[src/rtl/tt_sweep_pkg.sv]
// Shared types for the truth-table sweeper.
// Holds the FSM state encoding and the default input count.
package tt_sweep_pkg;

  localparam int N_IN_DEF = 4;

  typedef enum logic [1:0] {
    IDLE,
    SETTLE,
    SAMPLE,
    DONE
  } state_t;

endpackage

[src/rtl/tt_settle_timer.sv]
// Settle-interval counter: load clears it, count advances it.
// expire_o is high once SETTLE_CYCLES-1 is reached.
module tt_settle_timer #(
  parameter int SETTLE_CYCLES = 1
) (
  input  logic clk,
  input  logic rst_n,
  input  logic load_i,
  input  logic count_i,
  output logic expire_o
);

  localparam int W = $clog2(SETTLE_CYCLES + 1);
  localparam logic [W-1:0] LAST = W'(SETTLE_CYCLES - 1);

  logic [W-1:0] cnt_q, cnt_d;

  assign expire_o = (cnt_q == LAST);

  always_comb begin
    cnt_d = cnt_q;
    if (load_i) begin
      cnt_d = '0;
    end else if (count_i && !expire_o) begin
      cnt_d = cnt_q + 1'b1;
    end
  end

  always_ff @(posedge clk) begin
    if (!rst_n) begin
      cnt_q <= '0;
    end else begin
      cnt_q <= cnt_d;
    end
  end

endmodule

[src/rtl/truth_table_sweeper.sv]
// Sweeps all 2**N_IN input vectors of a combinational DUT and captures its output.
// Define TT_SWEEP_CHECK_EN to compare against the golden table (err/fail_idx).
module truth_table_sweeper
  import tt_sweep_pkg::*;
#(
  parameter int N_IN          = N_IN_DEF,
  parameter int SETTLE_CYCLES = 1
) (
  input  logic              clk,
  input  logic              rst_n,
  input  logic              start,
  input  logic              dut_out,
  input  logic [2**N_IN-1:0] expected,
  output logic [N_IN-1:0]   stim,
  output logic              busy,
  output logic              done,
  output logic [2**N_IN-1:0] truth_table,
  output logic              err,
  output logic [N_IN-1:0]   fail_idx
);

  localparam logic [N_IN:0] LAST_IDX = (N_IN + 1)'(2**N_IN - 1);

  state_t              state_q, state_d;
  logic [N_IN:0]       idx_q, idx_d;
  logic [N_IN-1:0]     stim_q, stim_d;
  logic [2**N_IN-1:0]  tt_q, tt_d;
  logic                err_q, err_d;
  logic [N_IN-1:0]     fidx_q, fidx_d;
  logic                tmr_load, tmr_count, tmr_expire;

  tt_settle_timer #(
    .SETTLE_CYCLES(SETTLE_CYCLES)
  ) u_timer (
    .clk     (clk),
    .rst_n   (rst_n),
    .load_i  (tmr_load),
    .count_i (tmr_count),
    .expire_o(tmr_expire)
  );

`ifndef TT_SWEEP_CHECK_EN
  logic unused_expected;
  assign unused_expected = ^expected;
`endif

  always_comb begin
    state_d   = state_q;
    idx_d     = idx_q;
    stim_d    = stim_q;
    tt_d      = tt_q;
    err_d     = err_q;
    fidx_d    = fidx_q;
    tmr_load  = 1'b0;
    tmr_count = 1'b0;
    unique case (state_q)
      IDLE: begin
        if (start) begin
          state_d  = SETTLE;
          idx_d    = '0;
          stim_d   = '0;
          tt_d     = '0;
          err_d    = 1'b0;
          fidx_d   = '0;
          tmr_load = 1'b1;
        end
      end
      SETTLE: begin
        tmr_count = 1'b1;
        if (tmr_expire) begin
          state_d = SAMPLE;
        end
      end
      SAMPLE: begin
        tt_d[idx_q[N_IN-1:0]] = dut_out;
`ifdef TT_SWEEP_CHECK_EN
        // Only the first mismatch is recorded
        if (!err_q && (dut_out != expected[idx_q[N_IN-1:0]])) begin
          err_d  = 1'b1;
          fidx_d = idx_q[N_IN-1:0];
        end
`endif
        if (idx_q == LAST_IDX) begin
          state_d = DONE;
        end else begin
          idx_d    = idx_q + 1'b1;
          stim_d   = idx_d[N_IN-1:0];
          tmr_load = 1'b1;
          state_d  = SETTLE;
        end
      end
      DONE: begin
        state_d = IDLE;
      end
      default: begin
        state_d = IDLE;
      end
    endcase
  end

  always_ff @(posedge clk) begin
    if (!rst_n) begin
      state_q <= IDLE;
      idx_q   <= '0;
      stim_q  <= '0;
      tt_q    <= '0;
      err_q   <= 1'b0;
      fidx_q  <= '0;
    end else begin
      state_q <= state_d;
      idx_q   <= idx_d;
      stim_q  <= stim_d;
      tt_q    <= tt_d;
      err_q   <= err_d;
      fidx_q  <= fidx_d;
    end
  end

  assign stim        = stim_q;
  assign busy        = (state_q == SETTLE) || (state_q == SAMPLE);
  assign done        = (state_q == DONE);
  assign truth_table = tt_q;
  assign err         = err_q;
  assign fail_idx    = fidx_q;

endmodule

[config.mk]
export PLATFORM = asap7
export DESIGN_NAME = truth_table_sweeper
export DESIGN_NICKNAME = d
export VERILOG_FILES = /design/src/rtl/tt_sweep_pkg.sv /design/src/rtl/tt_settle_timer.sv /design/src/rtl/truth_table_sweeper.sv
export SDC_FILE = /design/constraint.sdc
export NUM_CORES = 1
export LEC_CHECK = 0
export BUFFER_PORTS_ARGS = -buffer_cell BUFx2_ASAP7_75t_R
export CAP_MARGIN = 10
export CORE_ASPECT_RATIO = 0.8
export CORE_MARGIN = 1
export CORE_UTILIZATION = 31
export CORNER = BC
export DETAILED_ROUTE_END_ITERATION = 10
export PLACE_DENSITY = 0.52
export SETUP_SLACK_MARGIN = 20.0
export SYNTH_ARGS = -nofsm -noshare
export SYNTH_HDL_FRONTEND = slang
export SYNTH_SLANG_ARGS = --single-unit
[constraint.sdc]
# times in ps, capacitances in fF
create_clock -name clk -period 295 [get_ports clk]
set_input_delay 29.5 -clock clk [delete_from_list [all_inputs] [get_ports clk]]
set_output_delay 29.5 -clock clk [all_outputs]
set_load 0.5 [all_outputs]
---- After elaboration in Yosys (flattened, before gate mapping) ----
Index checks and enable logic that the tools add are counted.
Widths: inputs -> output; s select.
cells by class
  $add $sub $neg .......................... 2
  $lt $le $gt $ge ......................... 2
  equal/unequal tests ..................... 7
  multiplexer cells ....................... 19
  bitwise logic cells ..................... 1
  reductions and logical operators ........ 9
operator list
  operator             count
  $pmux 16 s2          1
  $bwmux 16            1
  $mux 16              1
  $mux 5               2
  $pmux 5 s2           1
  $mux 4               2
  $pmux 2 s4           1
  $pmux 4 s2           1
  $mux 2               3
  $ne 2x2->1 const B   3
  $add 5x1->5 const B  1
  $eq 5x4->1 const B   1
  $lt 4x5->1 const B   1
  $demux 1 s4          1
  $eq 2x2->1 const B   2
  $ge 4x1->1 const B   1
  $mux 1               4
  $reduce_and 2->1     2
  $reduce_and 3->1     1
  $eq 2x1->1 const B   1
  $logic_and 1x1->1    2
  $logic_not 2->1      1
  $pmux 1 s2           1
  $reduce_bool 2->1    1
  4 further kinds      4
word-level totals
  register bits after elaboration ......... 28
  input port bits ......................... 20
  logic and storage cells ................. 45

---- Longest topological paths before layout ----
Gate-level depths: netlist of the first run.
  depth after elaboration ................. 6
  gate-level depth with buffers ........... 6
  depth with buffers taken out ............ 4

---- By module ----
A second synthesis of the first run with hierarchy kept.
second synthesis, totals
  cell total of the unflattened synthesis .. 156
  area, all modules ....................... 19.829 um^2
by module, submodules not included
  module               times used  cells each  area an instance (um^2)
  truth_table_sweeper  1           151         19.289
  tt_settle_timer      1           5           0.539

---- Worst setup path before layout of the first run ----
Ideal clock, no wire load.
  path kind ............................... register to register
  start ................................... reg state_q[0]
  end ..................................... reg tt_q[2] (netlist: truth_table[2])
  library setup time ...................... 15.0 ps
  arrival ................................. 140.2 ps
  required time ........................... 280.0 ps
  setup slack ............................. 139.8 ps
  stages on the path, launching flop included .. 6
  path buffers ............................ 2
  clock period less this slack ............ 155.2 ps
  path through ............................ DFFHQNx1 BUFx4f AND4x1 BUFx6f AND3x1 OR2x2
on the way
  longest elaborated chain between the ends .. 3
RTL lines
  element                                                                  RTL line                    source
  from (decl)                                                              truth_table_sweeper.sv:24   state_t state_q, state_d;
  from (signal assigned)                                                   truth_table_sweeper.sv:110  state_q <= state_d;
  $eq 2x2->1 / $logic_not 2->1 (equally long branches)                     truth_table_sweeper.sv:56   unique case (state_q)
  $reduce_bool 2->1 (no source line) / $ne 2x2->1 (equally long branches)  -
  $reduce_and 2->1 (no source line)                                        -
  to (signal assigned)                                                     truth_table_sweeper.sv:113  tt_q <= tt_d;
  to (decl)                                                                truth_table_sweeper.sv:27   logic [2**N_IN-1:0] tt_q, tt_d;
Parallel ways exist; a longest one is shown, timed or not.
A chain may end at the register's enable or synchronous reset.

---- Worst setup path in the final report of the first run ----
  start ................................... reg state_q[0]
  end ..................................... out busy
on the way
  longest elaborated chain between the ends .. 2
RTL lines
  element                                          RTL line                    source
  $eq 2x1->1 / $eq 2x2->1 (equally long branches)  truth_table_sweeper.sv:120  assign busy = (state_q == SETTLE) || (state_q == SAMPLE);
  $logic_or 1x1->1 (*)                             truth_table_sweeper.sv:120
  to (decl)                                        truth_table_sweeper.sv:15   output logic busy,
Every way passes the cells marked *; elsewhere a longest branch is shown, timed or not.

==> results of run 1 <==
==> stage by stage <==
| step | cells | worst slack [ps] | total power, W | hold slack (ps) | area (µm²) |
|---|---|---|---|---|---|
| CTS | 223 | 83.0 | 0.000215 | 14.5 | 21.8 |
| detailed placement | 219 | 109 | 0.000157 | 43.9 | 21.5 |
| floorplan | 161 | 140 | 0.000159 | 41.7 | 20.2 |
| global route | 223 | 74.9 | 0.000218 | 15.4 | 21.8 |
| global placement | 219 | 110 | 0.000157 | 43.9 | 21.5 |
| finish | 223 | 83.5 | 0.000213 | 15.3 | 21.8 |
==> layout make-up <==
type                    instances  area (µm²)
clock buffers                   4       0.335
well taps                      52        1.52
inverters                      24        1.20
fillers                       310        40.7
tie cells                       5       0.219
flip-flops and latches         24        7.00
multi-input cells              89        9.74
repair buffers                 25        1.82
==> flip-flops by register name, indices dropped and copies added (netlist names) <==
signal / flops
truth_table: 16
idx_q: 5
state_q: 2
u_timer.cnt_q: 1
==> synth_stat cells, types with 2 or more instances <==
cell and number:
AO21x1 5, BUFx6f 6, OA21x2 3, NOR2x1 3
DFFHQNx1 24, OR3x1 2, AND2x2 8, AND3x1 20
AND5x1 2, OR2x2 14, NAND2x1 3, OA211x2 2
AOI211x1 15, INVx1 20, BUFx2 11, INVx2 3
AND4x1 6
==> cells by family (layout without fill, tap and decap cells) <==
family,count (synthesis),in the layout,synth area share (%)
AND/OR/NAND/NOR,61,61,28.7
buffers and inverters,43,53,16.2
AO/OA/AOI/OAI,28,28,19.9
flip-flops,24,24,34.9
other,1,5,0.218
==> layer usage <==
layer	GRT usage [%]	vias up	part of all wire, %	routed length [µm]
M1	-	541	-	-
M2	10.4	695	41	143
M3	7.73	79	47	162
M4	2.31	14	10	35
M5	0.781	0	2.0	7
M6	0	0	0	0
M7	0	-	0	0
==> cells in the final DEF (no fill, tap or decap) <==
master / count
AOI21x1: 1
AND3x1: 20
AO221x1: 1
OR4x1: 1
INVx8: 1
BUFx2: 28
BUFx4f: 1
INVx1: 20
AND2x2: 8
NAND2x2: 1
AND4x1: 6
NAND2x1: 3
AO21x1: 5
OA211x2: 2
OR2x2: 14
INVx2: 3
AO32x1: 1
AOI211x1: 15
AND5x1: 2
DFFHQNx1: 24
OR3x1: 2
OA21x2: 3
NOR2x1: 3
NAND3x2: 1
TIELOx1: 5
==> how the worst max path moves through the flow <==
stage	start	end	slack (ps)	depth (start not counted)
after CTS	state_q[0]$_SDFFE_PN0P_	busy	83	4
final	state_q[0]$_SDFFE_PN0P_	busy	84	4
after detailed placement	state_q[1]$_SDFFE_PN0P_	idx_q[3]$_SDFFE_PN0P_	109	4
after floorplan	state_q[0]$_SDFFE_PN0P_	truth_table[2]$_SDFFE_PN0P_	140	5
after global routing	state_q[0]$_SDFFE_PN0P_	busy	75	4
after global placement	state_q[1]$_SDFFE_PN0P_	idx_q[3]$_SDFFE_PN0P_	110	4
==> where the power goes <==
group / switching, W / internal, W / total (W)
Sequential: 0.00000451 / 0.000124 / 0.000128
Combinational: 0.0000151 / 0.00000893 / 0.0000240
Clock: 0.0000389 / 0.0000221 / 0.0000610
Total: 0.0000584 / 0.000155 / 0.000213
==> critical path, cell delays in order, from the launching register on <==
cell	delay, ps
DFFHQNx1	75
INVx1	27
NAND2x1	20
NAND2x1	8
BUFx2	14
==> results.md, run 1 <==
- Skew-Pair Late Insertion Delay: 37 ps
- Clock transition at path regs: 31 ps
- Post-route clock period utilization: 71.7%
- Crit path DAT: 182 ps
- Skew final: 3.20 ps
- Minimum clock period: 211 ps
- I/O pin cnt: 47
- Reg-to-reg endpoint: truth_table[9]$_SDFFE_PN0P_
- Critical Path RT: 266 ps
- Worst slew pin tran: 84.5 ps
- # port buffers: 25
- Diodes inserted: 0
- Detailed Routing Iterations Pass 1: 2
- Status: completed
- TritonCTS clock tree: built
- RD Place Congestion: 0.531
- Synth Instances: 157
- WL final: 348 µm
- Initial Util: 32.0%
- Crit path launch type: flip-flop
- RR Startpoint: state_q[1]$_SDFFE_PN0P_
- Grt ovf: 0
- Core box area: 62.5 µm²
- Cts repair resizes: 0
- CTS Buffer Depth: 2
- Post-CTS setup repair buffer count: 0
- Pins Over Slew Limit: 0
- Largest area contributor in the netlist: DFFHQNx1
- Hold EP: state_q[0]$_SDFFE_PN0P_
- Mapped Area: 20.0 µm²
- Syn Area/Cell: 0.128 µm²
- Relative slew margins: 73.6%
- Via density: 5.96
- Maxcap violations: 0
- RSZ-0062 raised after global routing: false
- Seq/Total Area, Yosys: 34.9%
- Routed length per instance: 1.56 µm
- Hold crit path type: in -> reg
- R2R Setup Slk: 110 ps
- DRC viols: 0
- Nets: 192
- Largest net degree at the start of global routing: 16
- Synth cell types: 27
- Area Overhead vs Synth: 8.95%
- Crit-path max FO: 12
- Fraction of layout cells with a size suffix above 1: 36.3%
- 1st-iter DRT viols: 20
- Fmax: 4730 MHz
- Top cell type's share of synthesized area: 34.9%
- Sum Neg Setup Slack: 0 ps
- Crit Path Class: reg -> out
- Finished Core Util: 34.9%
- Vias in the first global route: 1254
- Clock Sinks: 24
- # hold bufs at CTS: 0
- Core Rows: 26
- Min-delay src: rst_n
- Via Count: 1329
- Most used DFF post-synth: DFFHQNx1
- Top cells by area, synth: DFFHQNx1 (35%), AOI211x1 (13%), AND3x1 (8.7%)
- Die Width: 11.0 µm
- Tot GR Track Use: 4.34%
- Max rail drop VDD: 2660 µV
- Synth warn: 1
- Dpl hpwl: 258 µm
- First-pass GRT wire length: 577 µm
- Die area: 101 µm²
- Hold Crit Depth: 2
- P_leak: 12.4 nW
- Synthesized flop and latch total: 24
- Ys async rst share: 0%
- R2r worst-path depth: 4
- Final Hold Vio Count: 0
- H-tree depth: 1
- CTS buffer count: 3
- Crit. End Element: output port
- Final setup viols: 0
- Die Height: 9.19 µm
- Post-route ant nets: 0
- Root Buffer: BUFx2
- Pwr/cell area: 9770 nW/µm²
Note: power is estimated with default switching activity, not from simulation.
==> run 2, diff against run 1 <==
==> constraint.sdc (replaced) <==
# times in ps, capacitances in fF
create_clock -name clk -period 200 [get_ports clk]
set_input_delay 20 -clock clk [delete_from_list [all_inputs] [get_ports clk]]
set_output_delay 20 -clock clk [all_outputs]
set_load 0.5 [all_outputs]
==> run 2 against run 1 <==
Compared with the run above: clock power grew 21%; final cell count grew 1.8%; sequential share of layout area shrank 0.37 points; non-clock buffer count grew 5; cell area grew 1.6%; largest power group unchanged.
==> results.md, run 2 (synthesized netlist as in run 1, its figures left out) <==
- Status: completed (unchanged)
- # hold bufs at CTS: 0 (unchanged)
- Commonest non-fill, non-tap cell in the layout: BUFx2 (unchanged)
- Die Height: 9.19 µm (unchanged)
- CP most frequent cell: NAND2x1 (unchanged)
- RR Startpoint: state_q[1]$_SDFFE_PN0P_ (unchanged)
- Initial Util: 32.0% (unchanged)
- Pwr Total: 0.000301 W (was 0.000213 W)
- CP Cell Sequence: BUFx3 -> NAND2x1 -> NAND2x1 -> BUFx2 (was INVx1 -> NAND2x1 -> NAND2x1 -> BUFx2)
- Skew final: 2.46 ps (was 3.20 ps)
- Via Count: 1268 (was 1329)
- Fin area: 22.2 µm² (was 21.8 µm²)
- WL final: 343 µm (was 348 µm)
- Post-route ant nets: 0 (unchanged)
- Clock Sinks: 24 (unchanged)
- 1st-iter DRT viols: 30 (was 20)
- Area Overhead vs Synth: 10.7% (was 8.95%)
- Crit path launch type: flip-flop (unchanged)
- Pins Over Slew Limit: 0 (unchanged)
- Crit Path Class: reg -> out (unchanged)
- Placement Cell Area: 21.8 µm² (was 21.5 µm²)
- Worst slew pin tran: 67.9 ps (was 84.5 ps)
- I/O pin cnt: 47 (unchanged)
- Root Buffer: BUFx2 (unchanged)
- Tot GR Track Use: 4.28% (was 4.34%)
- First-pass GRT wire length: 572 µm (was 577 µm)
- Finished Core Util: 35.5% (was 34.9%)
- # fillers: 311 (was 310)
- Routed length per instance: 1.51 µm (was 1.56 µm)
- CTS buffer count: 3 (unchanged)
- Maxcap violations: 0 (unchanged)
- M3 wire length: 159 µm (was 162 µm)
- TritonCTS clock tree: built (unchanged)
- WP buf/inv: 2 (unchanged)
- CP delay by family, top: flip-flops (unchanged)
- Fmax: 5730 MHz
- H-tree depth: 1 (unchanged)
- RSZ-0062 raised after global routing: false (unchanged)
- DRC viols: 0 (unchanged)
- Via density: 5.59 (was 5.96)
- Worst path slowest cell: DFFHQNx2 (was DFFHQNx1)
- Min-delay src: rst_n (unchanged)
- CP Launch Point: state_q[1]$_SDFFE_PN0P_ (was state_q[0]$_SDFFE_PN0P_)
- Max reg flops: 16 (unchanged)
- Storage cell area: 7.03 µm² (was 7.00 µm²)
- Crit-path max FO: 4 (was 12)
- WL M2: 142 µm (was 143 µm)
- RD Place Congestion: 0.529 (was 0.531)
- Detailed Routing Iterations Pass 1: 2 (unchanged)
- Diodes inserted: 0 (unchanged)
- Most frequent cells in the layout: BUFx2 (28), DFFHQNx1 (22), INVx1 (20), AND3x1 (20), AOI211x1 (15) (was BUFx2 (28), DFFHQNx1 (24), INVx1 (20), AND3x1 (20), AOI211x1 (15))
- Critical Path RT: 180 ps (was 266 ps)
- Core Rows: 26 (unchanged)
- Max rail drop VDD: 3000 µV (was 2660 µV)
- Max incr delay on CP: 63 ps (was 75 ps)
- CTS Buffer Depth: 2 (unchanged)
- Grt ovf: 0 (unchanged)
- Final setup viols: 0 (unchanged)
- Skew-Pair Late Insertion Delay: 35 ps (was 37 ps)
- Dpl hpwl: 263 µm (was 258 µm)
- Post-route clock period utilization: 87.3%
- Die area: 101 µm² (unchanged)
- Hold crit path type: in -> reg (unchanged)
- # port buffers: 25 (unchanged)
- Pwr/cell area: 13600 nW/µm² (was 9770 nW/µm²)
- Die Width: 11.0 µm (unchanged)
- Wire length on M4: 33 µm (was 35 µm)
- Clock transition at path regs: 28 ps (was 31 ps)
- Fraction of layout cells with a size suffix above 1: 38.9% (was 36.3%)
- Final Hold Vio Count: 0 (unchanged)
- Crit. End Element: output port (unchanged)
- Core box area: 62.5 µm² (unchanged)
- Minimum clock period: 175 ps
- Relative slew margins: 78.8% (was 73.6%)
- Vias in the first global route: 1229 (was 1254)
- Largest net degree at the start of global routing: 16 (unchanged)
- Nets: 197 (was 192)
- P_leak: 13.0 nW (was 12.4 nW)
- Sum Neg Setup Slack: 0 ps (unchanged)
- Multi-input gate area: 9.74 µm² (unchanged)
- Crit path DAT: 155 ps (was 182 ps)
## run 2: through the flow
step / setup slack (ps) / hold WS, ps / instances
floorplan: 44.8 / 32.2 / 161
global placement: 23.3 / 44.1 / 222
detailed placement: 22.8 / 44.1 / 222
CTS: 23.3 / 5.78 / 226
global route: 20.2 / 5.91 / 227
finish: 25.4 / 7.03 / 227
## run 2: layout make-up
class | count | share of cell area [%]
Clock buffer | 3 | 0.986
Inverter | 24 | 5.39
Multi-Input combinational cell | 89 | 43.9
Sequential cell | 24 | 31.7
Tap cell | 52 | 6.84
Tie cell | 5 | 0.986
Timing Repair Buffer | 30 | 10.2
## run 2: worst paths after layout
path / slack [ps] / endpoint / depth (start not counted)
hold reg to reg: 45 / u_timer.cnt_q$_SDFFE_PP0P_ / 2
setup / recovery: 25 / busy / 4
setup reg to reg: 32 / idx_q[3]$_SDFFE_PN0P_ / 4
hold / removal: 7 / idx_q[4]$_SDFFE_PN0P_ / 2
## run 2: repair_timing
item | 4_1_cts | 5_1_grt
gates resized for setup | 2 | 0
setup buffers | 1 | 1
endpoints found under the setup margin | 1 | 1
## run 2: routing by layer
metal | vias to the layer above | part of all wire, % | global-route usage [%]
M2 | 651 | 41 | 9.34
M3 | 54 | 46 | 8.18
M7 | - | 0 | 0
M1 | 549 | - | -
M6 | 0 | 0 | 0
M5 | 0 | 2.3 | 0.740
M4 | 14 | 9.6 | 2.55
## run 2: power breakdown
part | internal, W | total [W] | switching [W]
Sequential | 0.000183 | 0.000186 | 0.00000331
Clock | 0.0000207 | 0.0000736 | 0.0000530
Combinational | 0.0000157 | 0.0000416 | 0.0000259
==> run 3, diff against run 2 <==
--- a/config.mk
+++ b/config.mk
@@ -9,10 +9,10 @@
 export CAP_MARGIN = 10
 export CORE_ASPECT_RATIO = 0.8
 export CORE_MARGIN = 1
-export CORE_UTILIZATION = 31
+export CORE_UTILIZATION = 50
 export CORNER = BC
 export DETAILED_ROUTE_END_ITERATION = 10
-export PLACE_DENSITY = 0.52
+export PLACE_DENSITY = 0.76
 export SETUP_SLACK_MARGIN = 20.0
 export SYNTH_ARGS = -nofsm -noshare
 export SYNTH_HDL_FRONTEND = slang
==> constraint.sdc (replaced) <==
# times in ps, capacitances in fF
create_clock -name clk -period 220 [get_ports clk]
set_input_delay 22 -clock clk [delete_from_list [all_inputs] [get_ports clk]]
set_output_delay 22 -clock clk [all_outputs]
set_load 0.5 [all_outputs]
==> run 3 against run 2 <==
Compared with the run above: clock power decreased by 9.0%; hold slack improved by 3.2 ps; worst setup slack improved by 9.6 ps; flip-flop and latch count unchanged; critical path depth unchanged; cell area decreased by 2.8%; power decreased by 9.9%; global-route usage increased by 1.9 points; combinational power decreased by 21%; via count increased by 2.6%; largest cell class unchanged.
==> results.md, run 3 (synthesized netlist as in run 1, its figures left out) <==
- Status: completed (unchanged)
- Diodes inserted: 0 (unchanged)
- Maxcap violations: 0 (unchanged)
- Via Count: 1301 (was 1268)
- Post-route ant nets: 0 (unchanged)
- Clock Sinks: 24 (unchanged)
- Core box area: 37.9 µm² (was 62.5 µm²)
- Max reg flops: 16 (unchanged)
- Flop pwr share: 63.2% (was 61.7%)
- R2R Setup Slk: 46 ps (was 32 ps)
- Worst slew pin tran: 68.3 ps (was 67.9 ps)
- Routed length per instance: 1.53 µm (was 1.51 µm)
- Crit-path max FO: 12 (was 4)
- TritonCTS clock tree: built (unchanged)
- I/O pin cnt: 47 (unchanged)
- Max rail drop VDD: 3310 µV (was 3000 µV)
- RD Place Congestion: 0.489 (was 0.529)
- DRC viols: 0 (unchanged)
- Combinational share of power: 12.2% (was 13.8%)
- Die Width: 9.08 µm (was 11.0 µm)
- Post-route clock period utilization: 84.1%
- Initial Util: 52.8% (was 32.0%)
- Critical Path RT: 198 ps (was 180 ps)
- Minimum clock period: 185 ps
- Core Rows: 20 (was 26)
- Finished Core Util: 56.8% (was 35.5%)
- RSZ-0062 raised after global routing: false (unchanged)
- # hold bufs at CTS: 0 (unchanged)
- Post-CTS setup repair buffer count: 0 (was 1)
- P_leak: 12.6 nW (was 13.0 nW)
- # port buffers: 25 (unchanged)
- CTS buffer count: 3 (unchanged)
- Area Overhead vs Synth: 7.57% (was 10.7%)
- Vias in the first global route: 1335 (was 1229)
- Clock transition at path regs: 28 ps (about the same)
- Wire length on M4: 35 µm (was 33 µm)
- Die area: 69.5 µm² (was 101 µm²)
- Grt ovf: 0 (unchanged)
- Fmax: 5410 MHz
- Sw Pwr: 0.0000744 W (was 0.0000822 W)
- First-pass GRT wire length: 544 µm (was 572 µm)
- Root Buffer: BUFx2 (unchanged)
- Sum Neg Setup Slack: 0 ps (unchanged)
- Tot GR Track Use: 6.18% (was 4.28%)
- Via density: 6.14 (was 5.59)
- WL M2: 115 µm (was 142 µm)
- Fraction of layout cells with a size suffix above 1: 37.2% (was 38.9%)
- Internal: 0.000197 W (was 0.000219 W)
- Final Hold Vio Count: 0 (unchanged)
- Crit path DAT: 163 ps (was 155 ps)
- Net Sw Frac: 27.4% (was 27.3%)
- Pins Over Slew Limit: 0 (unchanged)
- 1st-iter DRT viols: 45 (was 30)
- Most frequent cells in the layout: BUFx2 (28), DFFHQNx1 (23), INVx1 (20), AND3x1 (20), AOI211x1 (15) (was BUFx2 (28), DFFHQNx1 (22), INVx1 (20), AND3x1 (20), AOI211x1 (15))
- Dpl hpwl: 254 µm (was 263 µm)
- Clock Power Share: 24.7% (was 24.4%)
- WL final: 325 µm (was 343 µm)
- Skew final: 2.39 ps (was 2.46 ps)
- Pwr/cell area: 12600 nW/µm² (was 13600 nW/µm²)
- H-tree depth: 1 (unchanged)
- Hold_ws: 10.2 ps (was 7.03 ps)
- Hold crit path type: in -> reg (unchanged)
- CTS Buffer Depth: 2 (unchanged)
- Commonest non-fill, non-tap cell in the layout: BUFx2 (unchanged)
- Final setup viols: 0 (unchanged)
- Crit Path Class: reg -> out (unchanged)
- Die Height: 7.66 µm (was 9.19 µm)
- Nets: 194 (was 197)
- Largest net degree at the start of global routing: 16 (unchanged)
- Skew-Pair Late Insertion Delay: 36 ps (was 35 ps)
- Crit path launch type: flip-flop (unchanged)
- Detailed Routing Iterations Pass 1: 4 (was 2)
- M3 wire length: 162 µm (was 159 µm)
- Crit. End Element: output port (unchanged)
- Relative slew margins: 78.6% (was 78.8%)
- Top Layer Used: M5 (unchanged)
==> run 3: cell count changes in the layout (fill, tap and decap cells not counted) <==
cell / delta
BUFx3: -3
DFFHQNx1: +1
DFFHQNx2: -1
==> run 3: layer usage <==
| metal | vias up | track usage [%] |
|---|---|---|
| M7 | - | 0 |
| M6 | 0 | 0 |
| M5 | 0 | 1.89 |
| M4 | 18 | 3.43 |
| M3 | 68 | 13.0 |
| M2 | 672 | 11.9 |
| M1 | 543 | - |
==> run 3: repair_timing <==
| action | 4_1_cts | 5_1_grt |
|---|---|---|
| endpoints found under the hold margin | 0 | 0 |
| setup endpoints to repair | 1 | 0 |
| resized for setup | 1 | 0 |
==> run 3: final timing paths <==
kind / startpoint / end / cells after the start
worst max register to register: state_q[1]$_SDFFE_PN0P_ / idx_q[3]$_SDFFE_PN0P_ / 4
worst min-delay path: rst_n / idx_q[4]$_SDFFE_PN0P_ / 2
worst min register to register: u_timer.cnt_q$_SDFFE_PP0P_ / u_timer.cnt_q$_SDFFE_PP0P_ / 2
worst max-delay path: state_q[0]$_SDFFE_PN0P_ / busy / 4
==> run 3: critical path, stage by stage, from the launching register on <==
cell and delay (ps):
DFFHQNx2 65, INVx1 21, NAND2x1 18, NAND2x1 7
BUFx2 14
==> run 3: cell type report <==
type | instances | area, µm²
Clock buffer | 3 | 0.219
Fill cell | 222 | 16.4
Inverter | 24 | 1.20
Multi-Input combinational cell | 89 | 9.74
Sequential cell | 24 | 7.01
Tap cell | 40 | 1.17
Tie cell | 5 | 0.219
Timing Repair Buffer | 27 | 2.00
==> run 3: power groups by stage <==
stage               Sequential [W]  Clock [W]  Combinational (W)
global route              0.000172  0.0000718          0.0000346
CTS                       0.000172  0.0000681          0.0000329
global placement          0.000178          0          0.0000324
finish                    0.000172  0.0000670          0.0000330
detailed placement        0.000178          0          0.0000328
floorplan                 0.000174          0          0.0000385
==> run 3: per-stage QoR <==
stage | cell area (µm²) | instances | worst slack (ps) | power [W]
3_3_place_gp | 21.3 | 209 | 43.5 | 0.000210
6_report | 21.5 | 212 | 35.1 | 0.000272
5_1_grt | 21.5 | 212 | 28.6 | 0.000278
3_5_place_dp | 21.3 | 209 | 41.6 | 0.000211
4_1_cts | 21.5 | 212 | 35.2 | 0.000273
2_1_floorplan | 20.2 | 161 | 64.8 | 0.000213
